[config.mk]
export PLATFORM = asap7
export DESIGN_NAME = morse_encoder_flat
export DESIGN_NICKNAME = d
export VERILOG_FILES = /design/src/rtl/morse_encoder_if.sv /design/src/rtl/morse_encoder.sv /design/src/flat_wrapper.sv
export SDC_FILE = /design/constraint.sdc
export NUM_CORES = 1
export LEC_CHECK = 0
export BUFFER_PORTS_ARGS = -buffer_cell BUFx2_ASAP7_75t_R
export CAP_MARGIN = 20
export CORE_MARGIN = 1
export CORE_UTILIZATION = 52
export CORNER = TC
export CTS_CLUSTER_DIAMETER = 8
export DETAILED_ROUTE_END_ITERATION = 12
export MAX_ROUTING_LAYER = M5
export PLACE_DENSITY_LB_ADDON = 0.12
export SLEW_MARGIN = 20
export SYNTH_ARGS = -nofsm -noshare
export SYNTH_HDL_FRONTEND = slang
export SYNTH_SLANG_ARGS = --single-unit
export TNS_END_PERCENT = 1
[constraint.sdc]
# times in ps, capacitances in fF
create_clock -name clk -period 729 [get_ports clk]
set_clock_uncertainty 15 [all_clocks]
set_input_delay 109.35 -clock clk [delete_from_list [all_inputs] [get_ports clk]]
set_output_delay 109.35 -clock clk [all_outputs]
set_load 3 [all_outputs]
[src/rtl/morse_encoder_if.sv]
// Character handshake and key-line bundle for the Morse transmitter.
// Host side drives start/char_code/enable; encoder returns status and tone.
interface morse_encoder_if;
  logic       enable;
  logic       start;
  logic [5:0] char_code;
  logic       ready;
  logic       tone_out;
  logic       done;
  logic       err;

  modport master (
    output enable,
    output start,
    output char_code,
    input  ready,
    input  tone_out,
    input  done,
    input  err
  );

  modport slave (
    input  enable,
    input  start,
    input  char_code,
    output ready,
    output tone_out,
    output done,
    output err
  );
endinterface

[src/rtl/morse_encoder.sv]
// Morse transmitter: one character code in, keyed tone line out.
// Unit prescaler plus small unit counter time marks and gaps.
module morse_encoder #(
  parameter int UNIT_CYCLES = 12_500_000,
  parameter int CNT_W       = 24
) (
  input logic            clk,
  input logic            rst,
  morse_encoder_if.slave bus
);

  typedef enum logic [2:0] {
    IDLE,
    MARK,
    EGAP,
    CGAP,
    WGAP
  } state_t;

  localparam logic [CNT_W-1:0] CNT_MAX =
    CNT_W'(UNIT_CYCLES - 1);
  localparam logic [5:0] SPACE_CODE = 6'd36;

  state_t           state_q, state_d;
  logic [CNT_W-1:0] cnt_q, cnt_d;
  logic [2:0]       units_q, units_d;
  logic [2:0]       idx_q, idx_d;
  logic [2:0]       len_q, len_d;
  logic [4:0]       pat_q, pat_d;
  logic             done_q, done_d;
  logic             err_q, err_d;

  logic [7:0] rom;
  logic       rom_ok;
  logic       is_space;
  logic       tick;
  logic [2:0] last_unit;
  logic       unit_end;

  // {len, pattern left-aligned}; pattern MSB is first element, 1 = dash
  always_comb begin
    rom    = 8'h00;
    rom_ok = 1'b1;
    unique case (bus.char_code)
      6'd0:  rom = {3'd2, 5'b01000};
      6'd1:  rom = {3'd4, 5'b10000};
      6'd2:  rom = {3'd4, 5'b10100};
      6'd3:  rom = {3'd3, 5'b10000};
      6'd4:  rom = {3'd1, 5'b00000};
      6'd5:  rom = {3'd4, 5'b00100};
      6'd6:  rom = {3'd3, 5'b11000};
      6'd7:  rom = {3'd4, 5'b00000};
      6'd8:  rom = {3'd2, 5'b00000};
      6'd9:  rom = {3'd4, 5'b01110};
      6'd10: rom = {3'd3, 5'b10100};
      6'd11: rom = {3'd4, 5'b01000};
      6'd12: rom = {3'd2, 5'b11000};
      6'd13: rom = {3'd2, 5'b10000};
      6'd14: rom = {3'd3, 5'b11100};
      6'd15: rom = {3'd4, 5'b01100};
      6'd16: rom = {3'd4, 5'b11010};
      6'd17: rom = {3'd3, 5'b01000};
      6'd18: rom = {3'd3, 5'b00000};
      6'd19: rom = {3'd1, 5'b10000};
      6'd20: rom = {3'd3, 5'b00100};
      6'd21: rom = {3'd4, 5'b00010};
      6'd22: rom = {3'd3, 5'b01100};
      6'd23: rom = {3'd4, 5'b10010};
      6'd24: rom = {3'd4, 5'b10110};
      6'd25: rom = {3'd4, 5'b11000};
      6'd26: rom = {3'd5, 5'b11111};
      6'd27: rom = {3'd5, 5'b01111};
      6'd28: rom = {3'd5, 5'b00111};
      6'd29: rom = {3'd5, 5'b00011};
      6'd30: rom = {3'd5, 5'b00001};
      6'd31: rom = {3'd5, 5'b00000};
      6'd32: rom = {3'd5, 5'b10000};
      6'd33: rom = {3'd5, 5'b11000};
      6'd34: rom = {3'd5, 5'b11100};
      6'd35: rom = {3'd5, 5'b11110};
      default: rom_ok = 1'b0;
    endcase
  end

  assign is_space = (bus.char_code == SPACE_CODE);
  assign tick     = bus.enable && (cnt_q == CNT_MAX);

  always_comb begin
    last_unit = 3'd0;
    unique case (state_q)
      MARK:    last_unit = pat_q[4] ? 3'd2 : 3'd0;
      CGAP:    last_unit = 3'd2;
      WGAP:    last_unit = 3'd6;
      default: last_unit = 3'd0;
    endcase
  end

  assign unit_end = tick && (units_q == last_unit);

  always_comb begin
    state_d = state_q;
    cnt_d   = cnt_q;
    units_d = units_q;
    idx_d   = idx_q;
    len_d   = len_q;
    pat_d   = pat_q;
    done_d  = 1'b0;
    err_d   = 1'b0;
    if (bus.enable) begin
      if (state_q != IDLE) begin
        cnt_d = tick ? '0 : cnt_q + 1'b1;
        if (tick) units_d = units_q + 3'd1;
      end
      unique case (state_q)
        IDLE: begin
          if (bus.start) begin
            unique case (1'b1)
              rom_ok: begin
                state_d = MARK;
                len_d   = rom[7:5];
                pat_d   = rom[4:0];
                idx_d   = 3'd0;
                cnt_d   = '0;
                units_d = 3'd0;
              end
              is_space: begin
                state_d = WGAP;
                cnt_d   = '0;
                units_d = 3'd0;
              end
              default: err_d = 1'b1;
            endcase
          end
        end
        MARK: begin
          if (unit_end) begin
            cnt_d   = '0;
            units_d = 3'd0;
            if (idx_q < len_q - 3'd1) begin
              state_d = EGAP;
              idx_d   = idx_q + 3'd1;
              pat_d   = {pat_q[3:0], 1'b0};
            end else begin
              state_d = CGAP;
            end
          end
        end
        EGAP: begin
          if (unit_end) begin
            state_d = MARK;
            cnt_d   = '0;
            units_d = 3'd0;
          end
        end
        CGAP, WGAP: begin
          if (unit_end) begin
            state_d = IDLE;
            cnt_d   = '0;
            units_d = 3'd0;
            done_d  = 1'b1;
          end
        end
        default: state_d = IDLE;
      endcase
    end
  end

  always_ff @(posedge clk or negedge rst) begin
    if (!rst) begin
      state_q <= IDLE;
      cnt_q   <= '0;
      units_q <= 3'd0;
      idx_q   <= 3'd0;
      len_q   <= 3'd0;
      pat_q   <= 5'd0;
      done_q  <= 1'b0;
      err_q   <= 1'b0;
    end else begin
      state_q <= state_d;
      cnt_q   <= cnt_d;
      units_q <= units_d;
      idx_q   <= idx_d;
      len_q   <= len_d;
      pat_q   <= pat_d;
      done_q  <= done_d;
      err_q   <= err_d;
    end
  end

  assign bus.ready    = (state_q == IDLE) && bus.enable;
  assign bus.tone_out = (state_q == MARK);
  assign bus.done     = done_q;
  assign bus.err      = err_q;

endmodule

[src/flat_wrapper.sv]
// flat-port wrapper written by rule: the top's interface ports become plain ports
module morse_encoder_flat 
#(
  parameter int UNIT_CYCLES = 12_500_000,
  parameter int CNT_W       = 24
)
  (clk, rst, bus_enable, bus_start, bus_char_code, bus_ready, bus_tone_out, bus_done, bus_err);
  morse_encoder_if bus_i ();
  input logic clk;
  input logic rst;
  input wire logic [$bits(bus_i.enable)-1:0] bus_enable;
  input wire logic [$bits(bus_i.start)-1:0] bus_start;
  input wire logic [$bits(bus_i.char_code)-1:0] bus_char_code;
  output wire logic [$bits(bus_i.ready)-1:0] bus_ready;
  output wire logic [$bits(bus_i.tone_out)-1:0] bus_tone_out;
  output wire logic [$bits(bus_i.done)-1:0] bus_done;
  output wire logic [$bits(bus_i.err)-1:0] bus_err;
  assign bus_i.enable = bus_enable;
  assign bus_i.start = bus_start;
  assign bus_i.char_code = bus_char_code;
  assign bus_ready = bus_i.ready;
  assign bus_tone_out = bus_i.tone_out;
  assign bus_done = bus_i.done;
  assign bus_err = bus_i.err;
  morse_encoder #(.UNIT_CYCLES(UNIT_CYCLES), .CNT_W(CNT_W)) u_core (.clk(clk), .rst(rst), .bus(bus_i));
endmodule
# Yosys cells after proc, flatten, opt, wreduce, memory -nomap -nowiden
# Cells that the tools add are included.
# word_totals
regBits	43
latchBits	0
ram_bits	0
rom_bits	0
in_bits	10
output_inout_bits	4
memories	0
# classes
add_sub_neg	4
n_mul	0
div	0
magnitude_cmp	1
eq_ne	49
shifts	0
n_mux	40
bitwise	0
n_reduce_logical	14
# ops
cell	count
$pmux 8 s36	1
$mux 24	5
$eq 6x5->1 const B	16
$eq 6x4->1 const B	8
$pmux 24 s2	1
$mux 3	13
$reduce_or 36->1	1
$eq 6x6->1 const B	5
$add 24x1->24 const B	1
$eq 24x24->1 const B	1
$eq 6x3->1 const B	4
$mux 5	4
$pmux 3 s2	3
$eq 6x2->1 const B	2
$pmux 3 s4	1
$reduce_and 6->1	2
$ne 2x1->1 const B	5
$pmux 5 s2	1
$mux 1	9
$pmux 3 s3	1
$add 3x1->3 const B	2
$eq 3x2->1 const B	2
$eq 6x1->1 const B	1
$logic_not 6->1	1
15 further kinds	18

# Longest topological paths before layout
# Gate-level depths: netlist (run 1).
# depth
depth_word	8
ltp_mapped	9

# Worst setup path after synthesis (run 1)
# OpenSTA, ideal clock, no wires.
# synth_timing
kind	input to register
start	input port bus_char_code[5]
end	register u_core.cnt_q[15]
arrival_time_ps	334.9
path_slack_ps	350.5
stages	9
path_buffers	2
path_cell_list	INVx1 > AO21x1 > AND3x1 > AO21x1 > BUFx3 > OR2x2 > BUFx6f > OR4x1 > OAI21x1
# synth_between
elab_chain_cells	7
word_cells_on_any_way	43
classes_between	36 x eq/ne; 4 x mux; 3 x reduce/logical
# synth_rtl
item	line_no	source
start, declared	flat_wrapper.sv:13	input wire logic [$bits(bus_i.char_code)-1:0] bus_char_code;
$eq 6x1->1, or another cell as far along	morse_encoder.sv:44	unique case (bus.char_code)
$reduce_or 36->1 (no source line)	n/a	
$mux 1	morse_encoder.sv:44	
$reduce_or 2->1 (no source line) (*)	n/a	
$mux 24 (*)	morse_encoder.sv:117	unique case (1'b1)
$mux 24 (*)	morse_encoder.sv:116	if (bus.start) begin
$pmux 24 s2 (*)	morse_encoder.sv:114	unique case (state_q)
end signal, assigned	morse_encoder.sv:180	cnt_q <= cnt_d;
end, declared	morse_encoder.sv:25	logic [CNT_W-1:0] cnt_q, cnt_d;
# Every way passes the cells marked *; elsewhere a longest branch is shown, timed or not.
# A chain may end at the register's enable or synchronous reset.

# Worst setup path after layout (run 1)
# layout_timing
start	register u_core.state_q[2]
end	output port bus_tone_out
# layout_between
elab_chain_cells	1
# layout_rtl
item	line_no	source
start, declared	morse_encoder.sv:24	state_t state_q, state_d;
start signal, assigned	morse_encoder.sv:179	state_q <= state_d;
$eq 3x1->1	morse_encoder.sv:191	assign bus.tone_out = (state_q == MARK);
end, declared	flat_wrapper.sv:15	output wire logic [$bits(bus_i.tone_out)-1:0] bus_tone_out;
# No other way between the ends.

==> impl_metrics.py, run 1 <==
metrics = {
    "route": {
        "wl_per_cell_um": 1.78,
        "dr.first_iter.drc_count": 125,
        "dr_wl_m4_um": 75,
        "drc": 0,
        "ant_nets": 0,
        "vias": 3403,
        "post_drt_via_cell_ratio": 7.19,
        "routed_wl_um": 844,
        "drtPass1Iterations": 4,
        "wl_m2_um": 368,
        "routed-wl-m3_um": 391,
    },
    "cts": {
        "cts_hold_buf": 0,
        "cts_buffer_depth": 2,
        "clock-sinks": 43,
        "cts_htree_levels": 2,
        "cts_resized": 0,
        "postCtsSetupBuffers": 0,
        "cts_tree": "built",
        "path_clk_slew_ps": 40,
        "clkLatencyLatePin_ps": 56,
        "cts_buffers": 5,
        "cts_root_buf": "BUFx2",
    },
    "setup_path": {
        "arrival_ps": 326,
        "r2r_slack_ps": 337,
        "reg2regPathDepth": 7,
        "crit_path_start_kind": "register",
        "crit_fanout": 9,
        "r2r_start": "u_core.cnt_q[5]",
        "r2r-end": "u_core.cnt_q[14]",
        "cp-end-kind": "output pin",
        "path_class": "register to output pin",
        "cp.required_ps": 605,
    },
    "place": {
        "placed_cells": 465,
        "port_buffers": 13,
        "dp_hpwl_um": 633,
        "globalplace.congestion": 0.565,
    },
    "sta": {
        "hold_viol": 0,
        "rsz0062_at_grt": "no",
        "min_period_over_period": 0.617,
        "final.setup.tns_ps": 0,
        "drv_slew": 0,
        "min_period_ps": 450,
        "setup_viol": 0,
        "fmax_ghz": 2.22,
        "tightestPinTransition_ps": 195,
        "relSlewSlack": 0.390,
    },
    "hold_path": {
        "whs_path_depth": 1,
        "worstHoldStart": "u_core.pat_q[3]",
        "holdPathEnd": "u_core.pat_q[3]",
        "min_path_type": "register to register",
    },
    "synthesis": {
        "synth_top_area_share": 0.351,
        "yosysTopAreaCell": "DFFASRHQNx1",
        "async_flop_share": 1.00,
        "postSynthCellCount": 359,
        "yosys-top-cells-count": "43 x DFFASRHQNx1, 39 x INVx1, 25 x OA21x2, 25 x OR3x1, 24 x AO21x1",
        "synth.area.top_cells": "DFFASRHQNx1 35%, OA21x2 5.5%, OAI21x1 4.8%, OR3x1 4.7%, AO21x1 4.5%",
        "synth_flop_cell": "DFFASRHQNx1",
        "synth_most_common_cell": "DFFASRHQNx1",
        "ys_seq_area_frac": 0.351,
        "synth_area_per_cell_um2": 0.130,
        "yosysWarningCount": 1,
        "ys_ff_latch": 43,
        "syn_area_um2": 46.5,
        "synth.distinct_cells": 35,
    },
    "power_and_ir_drop": {
        "ir_worst_vdd_mv": 1.25,
        "p_leak_nw": 38.0,
        "power_frac_seq": 0.512,
        "comb_power_share": 0.256,
        "clkPwrFrac": 0.231,
        "cell_internal_pwr_uw": 105,
        "p_switching_uw": 58.9,
        "p_per_area_mw_per_mm2": 3250,
        "fin_total_pwr_uw": 164,
        "p_sw_frac": 0.358,
    },
    "final_layout": {
        "drive_gt1_frac": 0.247,
        "antenna_cells": 0,
        "final_cells": 473,
        "areaGrowthSynthToFinish_pct": 8.78,
        "fin_nets": 414,
    },
    "die": {
        "initial_core_util": 0.539,
        "pin_count": 14,
        "dieWidth_um": 11.5,
        "core_area_um2": 86.3,
        "die_y_um": 11.5,
        "rows": 34,
        "dieArea_um2": 131,
    },
    "global_routing": {
        "grt_pass1_wl_mm": 1.39,
        "grt_max_degree": 44,
        "overflow": 0,
        "grtUsageTotal": 0.101,
        "grt_pass1_vias": 2979,
    },
    "job": {
        "maxCapViolations": 0,
    },
    "run_status": {
        "outcome": "finished clean",
    },
}
power by group through the flow:
stage               clock network (mW)  logic (mW)  registers [mW]
floorplan                            0      0.0369          0.0842
global placement                     0      0.0416          0.0862
detailed placement                   0      0.0419          0.0862
CTS                             0.0387      0.0420          0.0840
global route                    0.0404      0.0444          0.0853
finish                          0.0380      0.0421          0.0842
registers in the layout, indices dropped and copies added, names as in the netlist:
name             flops
u_core.bus.done      1
u_core.units_q       3
u_core.pat_q         5
u_core.idx_q         3
u_core.bus.err       1
u_core.state_q       3
u_core.len_q         3
u_core.cnt_q        24
logic make-up (layout without fill, tap and decap cells):
kind of cell,count (synthesis),in the layout,share of synthesized area
flip-flops,43,43,0.351
buffers and inverters,58,62,0.0696
XOR/XNOR,9,9,0.0310
AO/OA/AOI/OAI,112,112,0.272
AND/OR/NAND/NOR,136,136,0.275
other,1,43,0.000941
worst max-delay path, cell delays in order, from the launching register on:
cell and delay, ps:
DFFASRHQNx1 93, INVx1 33, OR3x1 57, INVx1 48, BUFx2 37
metrics by stage:
step	hold slack, ps	setup WS (ps)	util	cell area [um2]
4_1_cts	38.9	283	0.586	50.6
2_1_floorplan	39.0	350	-	48.3
3_3_place_gp	41.2	274	0.578	49.8
6_report	39.1	279	0.586	50.6
3_5_place_dp	41.0	270	0.578	49.8
5_1_grt	40.9	268	0.586	50.6
worst max path at each step:
stage	start	endpoint	depth (start not counted)
after global placement	bus_char_code[5]	u_core.cnt_q[12]	8
after detailed placement	bus_char_code[5]	u_core.cnt_q[12]	8
final	u_core.state_q[2]	bus_tone_out	4
after global routing	u_core.state_q[2]	bus_tone_out	4
after CTS	u_core.state_q[2]	bus_tone_out	4
after floorplan	bus_char_code[5]	u_core.cnt_q[15]	9
metal layers:
metal  global-route usage  part of all wire
M2                  0.210              0.44
M3                  0.145              0.46
M4                 0.0129             0.089
M5                 0.0115             0.011
M6                      -                 0
M7                      -                 0
layout make-up:
class | instances | area (um2)
Clock buffer | 7 | 0.642
Clock inverter | 1 | 0.0875
Fill cell | 479 | 35.7
Inverter | 41 | 1.82
Multi-Input combinational cell | 257 | 26.9
Sequential cell | 43 | 16.3
Tap cell | 68 | 1.98
Tie cell | 43 | 1.88
Timing Repair Buffer | 13 | 0.948
cells in the final DEF (no fill, tap or decap), types with 7 or more instances in the layout:
cell / count
AND4x1: 7
OR4x1: 9
BUFx2: 19
OR3x1: 25
AO21x1: 24
OR2x2: 10
INVx1: 39
NAND2x1: 20
OA211x2: 12
AND3x1: 12
DFFASRHQNx1: 43
AND2x2: 15
XNOR2x2: 9
OA21x2: 25
TIEHIx1: 43
AO221x1: 7
AOI21x1: 7
OAI21x1: 19
NOR2x1: 22
(Power assumes the default switching activity.)
==> inputs of run 2 (changes only) <==
==> constraint.sdc (replaced) <==
# times in ps, capacitances in fF
create_clock -name clk -period 420 [get_ports clk]
set_clock_uncertainty 15 [all_clocks]
set_input_delay 63 -clock clk [delete_from_list [all_inputs] [get_ports clk]]
set_output_delay 63 -clock clk [all_outputs]
set_load 3 [all_outputs]
==> run 2 against run 1 <==
Via count up 4.8%. Total power up 78%. First-iteration DRC count up 40%. Register-to-register slack worse by 310 ps. Routed wire length up 4.6%. Flip-flop and latch count unchanged. Sequential power up 69%. Clock power up 75%. Critical endpoint unchanged.
==> impl_metrics.py, run 2 (synthesis gave the netlist of run 1 again) <==
metrics = {
    "cts": {
        "path_clk_slew_ps": 42,
        "cts_hold_buf": 0,
        "cts_tree": "built",
        "cts_buffer_depth": 2,
        "postCtsSetupBuffers": 0,
        "clock-sinks": 43,
        "cts_root_buf": "BUFx2",
        "cts_buffers": 5,
        "cts_htree_levels": 2,
        "cts_resized": 0,
        "clkLatencyLatePin_ps": 57,
    },
    "sta": {
        "rsz0062_at_grt": "no",
        "min_period_ps": 409,
        "setup_viol": 0,
        "hold_viol": 0,
        "final.setup.tns_ps": 0,
        "min_period_over_period": 0.974,
        "drv_slew": 0,
        "fmax_ghz": 2.45,
        "tightestPinTransition_ps": 188,
        "fin_ws_ps": 11.0,
        "relSlewSlack": 0.411,
    },
    "setup_path": {
        "cp-end-kind": "output pin",
        "crit_fanout": 9,
        "crit_buf_inv": 3,
        "cpLargestDelayFamily": "buffers and inverters",
        "arrival_ps": 331,
        "cp_common_cell": "INVx1",
        "cp_slowest_cell": "DFFASRHQNx1",
        "critical-path-max-stage-delay_ps": 93,
        "path_class": "register to output pin",
        "cp_cell_sequence": "INVx1 > OR3x1 > INVx1 > BUFx2",
        "crit_path_start_kind": "register",
        "cp.required_ps": 342,
    },
    "power_and_ir_drop": {
        "ir_worst_vdd_mv": 1.90,
        "cell_internal_pwr_uw": 188,
        "p_leak_nw": 40.4,
        "comb_power_share": 0.286,
        "power_frac_seq": 0.487,
        "p_sw_frac": 0.357,
        "fin_total_pwr_uw": 292,
        "clkPwrFrac": 0.227,
        "p_switching_uw": 104,
        "p_per_area_mw_per_mm2": 5640,
    },
    "die": {
        "rows": 34,
        "dieArea_um2": 131,
        "core_area_um2": 86.3,
        "initial_core_util": 0.539,
        "dieWidth_um": 11.5,
        "pin_count": 14,
        "die_y_um": 11.5,
    },
    "place": {
        "globalplace.congestion": 0.588,
        "place_ws_ps": 33.1,
        "port_buffers": 13,
        "placed_cells": 480,
        "dp_hpwl_um": 660,
    },
    "global_routing": {
        "overflow": 0,
        "grt_pass1_wl_mm": 1.50,
        "grt_max_degree": 44,
        "grt_pass1_vias": 3168,
        "grtUsageTotal": 0.109,
    },
    "route": {
        "post_drt_via_cell_ratio": 7.31,
        "vias": 3566,
        "wl_per_cell_um": 1.81,
        "drc": 0,
        "ant_nets": 0,
        "dr.first_iter.drc_count": 175,
        "drtPass1Iterations": 4,
        "routed_wl_um": 883,
    },
    "final_layout": {
        "drive_gt1_frac": 0.274,
        "area.sequential_um2": 16.3,
        "final_cells": 488,
        "regMostFlops": "u_core.cnt_q",
        "layout_common_cells": "43 x DFFASRHQNx1, 43 x TIEHIx1, 39 x INVx1",
        "fill_cells": 507,
        "multi_input_area_um2": 26.9,
        "largest_reg_flops": 24,
        "fin_nets": 429,
        "top_regs": "u_core.cnt_q: 24 flops, u_core.pat_q: 5 flops",
        "areaGrowthSynthToFinish_pct": 11.6,
        "antenna_cells": 0,
    },
    "run_status": {
        "outcome": "finished clean",
    },
    "hold_path": {
        "min_path_type": "input port to register",
    },
    "job": {
        "maxCapViolations": 0,
    },
}
-- run 2: worst register-to-register path: cells and delay by family, from the launching register on --
kind	cells	stage delay, ps
AOI/OAI and AO/OA	4	123
and+or+nand+nor	2	110
DFF	1	93
buffers and inverters	1	34
-- run 2: final cells by class --
| class | instances | share of cell area |
|---|---|---|
| Multi-Input combinational cell | 257 | 0.519 |
| Sequential cell | 43 | 0.314 |
| Timing Repair Buffer | 28 | 0.0436 |
| Tap cell | 68 | 0.0382 |
| Tie cell | 43 | 0.0362 |
| Inverter | 41 | 0.0351 |
| Clock buffer | 7 | 0.0124 |
| Clock inverter | 1 | 0.00169 |
-- run 2: final timing paths --
kind / slack [ps] / from / end / depth (start not counted)
min in group asynchronous: 20 / rst / u_core.cnt_q[2] / 1
min reg2reg: 40 / u_core.pat_q[2] / u_core.pat_q[2] / 1
max reg2reg: 25 / u_core.state_q[2] / u_core.pat_q[2] / 7
max in group asynchronous: 328 / rst / u_core.cnt_q[8] / 1
max: 11 / u_core.state_q[2] / bus_tone_out / 4
min: 10 / bus_start / u_core.bus.err / 2
-- run 2: per-layer routing --
metal / part of all wire / GRT usage / vias to the layer above / wire length [um]
M7: 0 / - / - / 0
M6: 0 / - / 0 / 0
M5: 0.014 / 0.0149 / 0 / 12
M4: 0.092 / 0.0159 / 13 / 81
M3: 0.49 / 0.158 / 210 / 429
M2: 0.41 / 0.222 / 1982 / 359
M1: - / - / 1361 / -
-- run 2: stage by stage --
stage	cell area [um2]	hold WS (ps)	util
3_5_place_dp	51.2	41.5	0.593
5_1_grt	51.9	7.07	0.602
2_1_floorplan	48.3	26.8	-
4_1_cts	51.9	8.74	0.602
3_3_place_gp	51.2	41.4	0.593
6_report	51.9	10.0	0.602
-- run 2: power groups by stage --
stage | Clock, mW | Combinational [mW] | Sequential, mW
2_1_floorplan | 0 | 0.0641 | 0.146
3_3_place_gp | 0 | 0.0829 | 0.145
3_5_place_dp | 0 | 0.0830 | 0.146
4_1_cts | 0.0668 | 0.0834 | 0.142
5_1_grt | 0.0696 | 0.0880 | 0.144
6_report | 0.0664 | 0.0836 | 0.142
==> inputs of run 3 (changes only) <==
--- a/config.mk
+++ b/config.mk
@@ -7,6 +7,7 @@
 export LEC_CHECK = 0
 export BUFFER_PORTS_ARGS = -buffer_cell BUFx2_ASAP7_75t_R
 export CAP_MARGIN = 20
+export CORE_ASPECT_RATIO = 0.9
 export CORE_MARGIN = 1
 export CORE_UTILIZATION = 52
 export CORNER = TC
==> run 3 against run 2 <==
Flip-flop and latch count is the same. Via count fell by 1.0%. Clock power increased by 2%. Cell count fell by 2.3%. Critical path type unchanged. Clock-buffer cell count decreased by 1. Highest routed layer unchanged.
==> impl_metrics.py, run 3 (synthesis gave the netlist of run 1 again) <==
metrics = {
    "place": {
        "placed_cells": 469,
        "port_buffers": 13,
        "dp_hpwl_um": 649,
        "placed_area_um2": 50.4,
        "globalplace.congestion": 0.600,
    },
    "power_and_ir_drop": {
        "comb_power_share": 0.258,
        "p_switching_uw": 105,
        "power_frac_seq": 0.507,
        "p_sw_frac": 0.364,
        "p_leak_nw": 39.1,
        "ir_worst_vdd_mv": 2.00,
        "p_per_area_mw_per_mm2": 5630,
        "cell_internal_pwr_uw": 183,
        "clkPwrFrac": 0.234,
    },
    "setup_path": {
        "arrival_ps": 326,
        "cp.required_ps": 342,
        "crit_path_start_kind": "register",
        "crit_fanout": 9,
        "cp-end-kind": "output pin",
        "path_class": "register to output pin",
    },
    "die": {
        "pin_count": 14,
        "die_y_um": 11.0,
        "dieWidth_um": 12.0,
        "core_area_um2": 85.8,
        "dieArea_um2": 131,
        "initial_core_util": 0.542,
        "rows": 32,
    },
    "sta": {
        "setup_viol": 0,
        "hold_viol": 0,
        "hold_ws_ps": 2.39,
        "min_period_over_period": 0.963,
        "drv_slew": 0,
        "fmax_ghz": 2.47,
        "rsz0062_at_grt": "no",
        "relSlewSlack": 0.382,
        "min_period_ps": 404,
        "tightestPinTransition_ps": 198,
        "final.setup.tns_ps": 0,
    },
    "global_routing": {
        "grtUsageTotal": 0.110,
        "grt_pass1_vias": 3049,
        "overflow": 0,
        "grt_max_degree": 44,
        "grt_pass1_wl_mm": 1.45,
    },
    "route": {
        "highest_layer": "M5",
        "routed-wl-m3_um": 414,
        "dr.first_iter.drc_count": 76,
        "routed_wl_um": 888,
        "wl_per_cell_um": 1.86,
        "drc": 0,
        "drtPass1Iterations": 4,
        "post_drt_via_cell_ratio": 7.40,
        "vias": 3530,
        "ant_nets": 0,
        "dr_wl_m4_um": 70,
        "wl_m2_um": 392,
    },
    "final_layout": {
        "layout_common_cells": "43 x DFFASRHQNx1, 43 x TIEHIx1, 39 x INVx1",
        "design_area_um2": 51.2,
        "fin_nets": 422,
        "drive_gt1_frac": 0.262,
        "fill_cells": 477,
        "top_regs": "u_core.cnt_q: 24 flops, u_core.pat_q: 5 flops",
        "antenna_cells": 0,
        "final_cells": 477,
        "largest_reg_flops": 24,
        "regMostFlops": "u_core.cnt_q",
        "areaGrowthSynthToFinish_pct": 10.1,
    },
    "cts": {
        "postCtsSetupBuffers": 0,
        "cts_buffer_depth": 2,
        "cts_buffers": 5,
        "path_clk_slew_ps": 47,
        "clock-sinks": 43,
        "cts_root_buf": "BUFx2",
        "clkLatencyLatePin_ps": 58,
        "cts_tree": "built",
        "cts_htree_levels": 2,
        "cts_hold_buf": 0,
        "cts_resized": 0,
    },
    "hold_path": {
        "min_path_type": "input port to register",
    },
    "run_status": {
        "outcome": "finished clean",
    },
    "job": {
        "maxCapViolations": 0,
    },
}
## run 3: cell count changes in the layout (fill, tap and decap cells not counted)
cell	delta
BUFx3	-7
BUFx2	-1
INVx3	+1
INVx4	-1
INVx5	+1
## run 3: area by class of cell
| class | count | area (um2) | share of cell area |
|---|---|---|---|
| clock buffer | 6 | 0.569 | 0.0111 |
| timing repair buffer | 21 | 1.65 | 0.0322 |
| inverter | 41 | 1.82 | 0.0356 |
| tap | 64 | 1.87 | 0.0365 |
| multi-input combinational | 257 | 26.9 | 0.526 |
| clock inverter | 2 | 0.175 | 0.00342 |
| tie | 43 | 1.88 | 0.0368 |
| sequential | 43 | 16.3 | 0.319 |
## run 3: worst paths after layout
kind,start,to,slack [ps],depth (start not counted)
max,u_core.state_q[2],bus_tone_out,16,4
min,bus_start,u_core.bus.err,2,2
max reg2reg,u_core.state_q[0],u_core.cnt_q[23],38,6
min reg2reg,u_core.pat_q[2],u_core.pat_q[2],39,1
max in group asynchronous,rst,u_core.cnt_q[7],324,1
min in group asynchronous,rst,u_core.bus.err,23,1
## run 3: through the flow
stage / worst slack [ps] / util / total power, mW
after floorplan: 60.0 / - / 0.210
after CTS: 19.3 / 0.596 / 0.289
after global routing: 3.92 / 0.596 / 0.298
final: 15.7 / 0.596 / 0.288
after detailed placement: 41.9 / 0.587 / 0.224
after global placement: 49.8 / 0.587 / 0.222
## run 3: routing by layer
metal	up-vias	track usage
M3	185	0.154
M7	-	-
M5	0	0.0135
M4	15	0.0150
M2	1983	0.232
M6	0	-
M1	1347	-
## run 3: worst max-delay path, cell delays in order, from the launching register on
cell and delay [ps]:
DFFASRHQNx1 93, INVx1 33, OR3x1 57, INVx1 49
BUFx2 37
## run 3: power groups by stage
stage                     clock network [mW]  registers [mW]  logic, mW
after floorplan                            0           0.146     0.0641
after global placement                     0           0.149     0.0733
after detailed placement                   0           0.150     0.0740
after CTS                             0.0686           0.146     0.0741
after global routing                  0.0714           0.148     0.0787
final                                 0.0675           0.146     0.0745
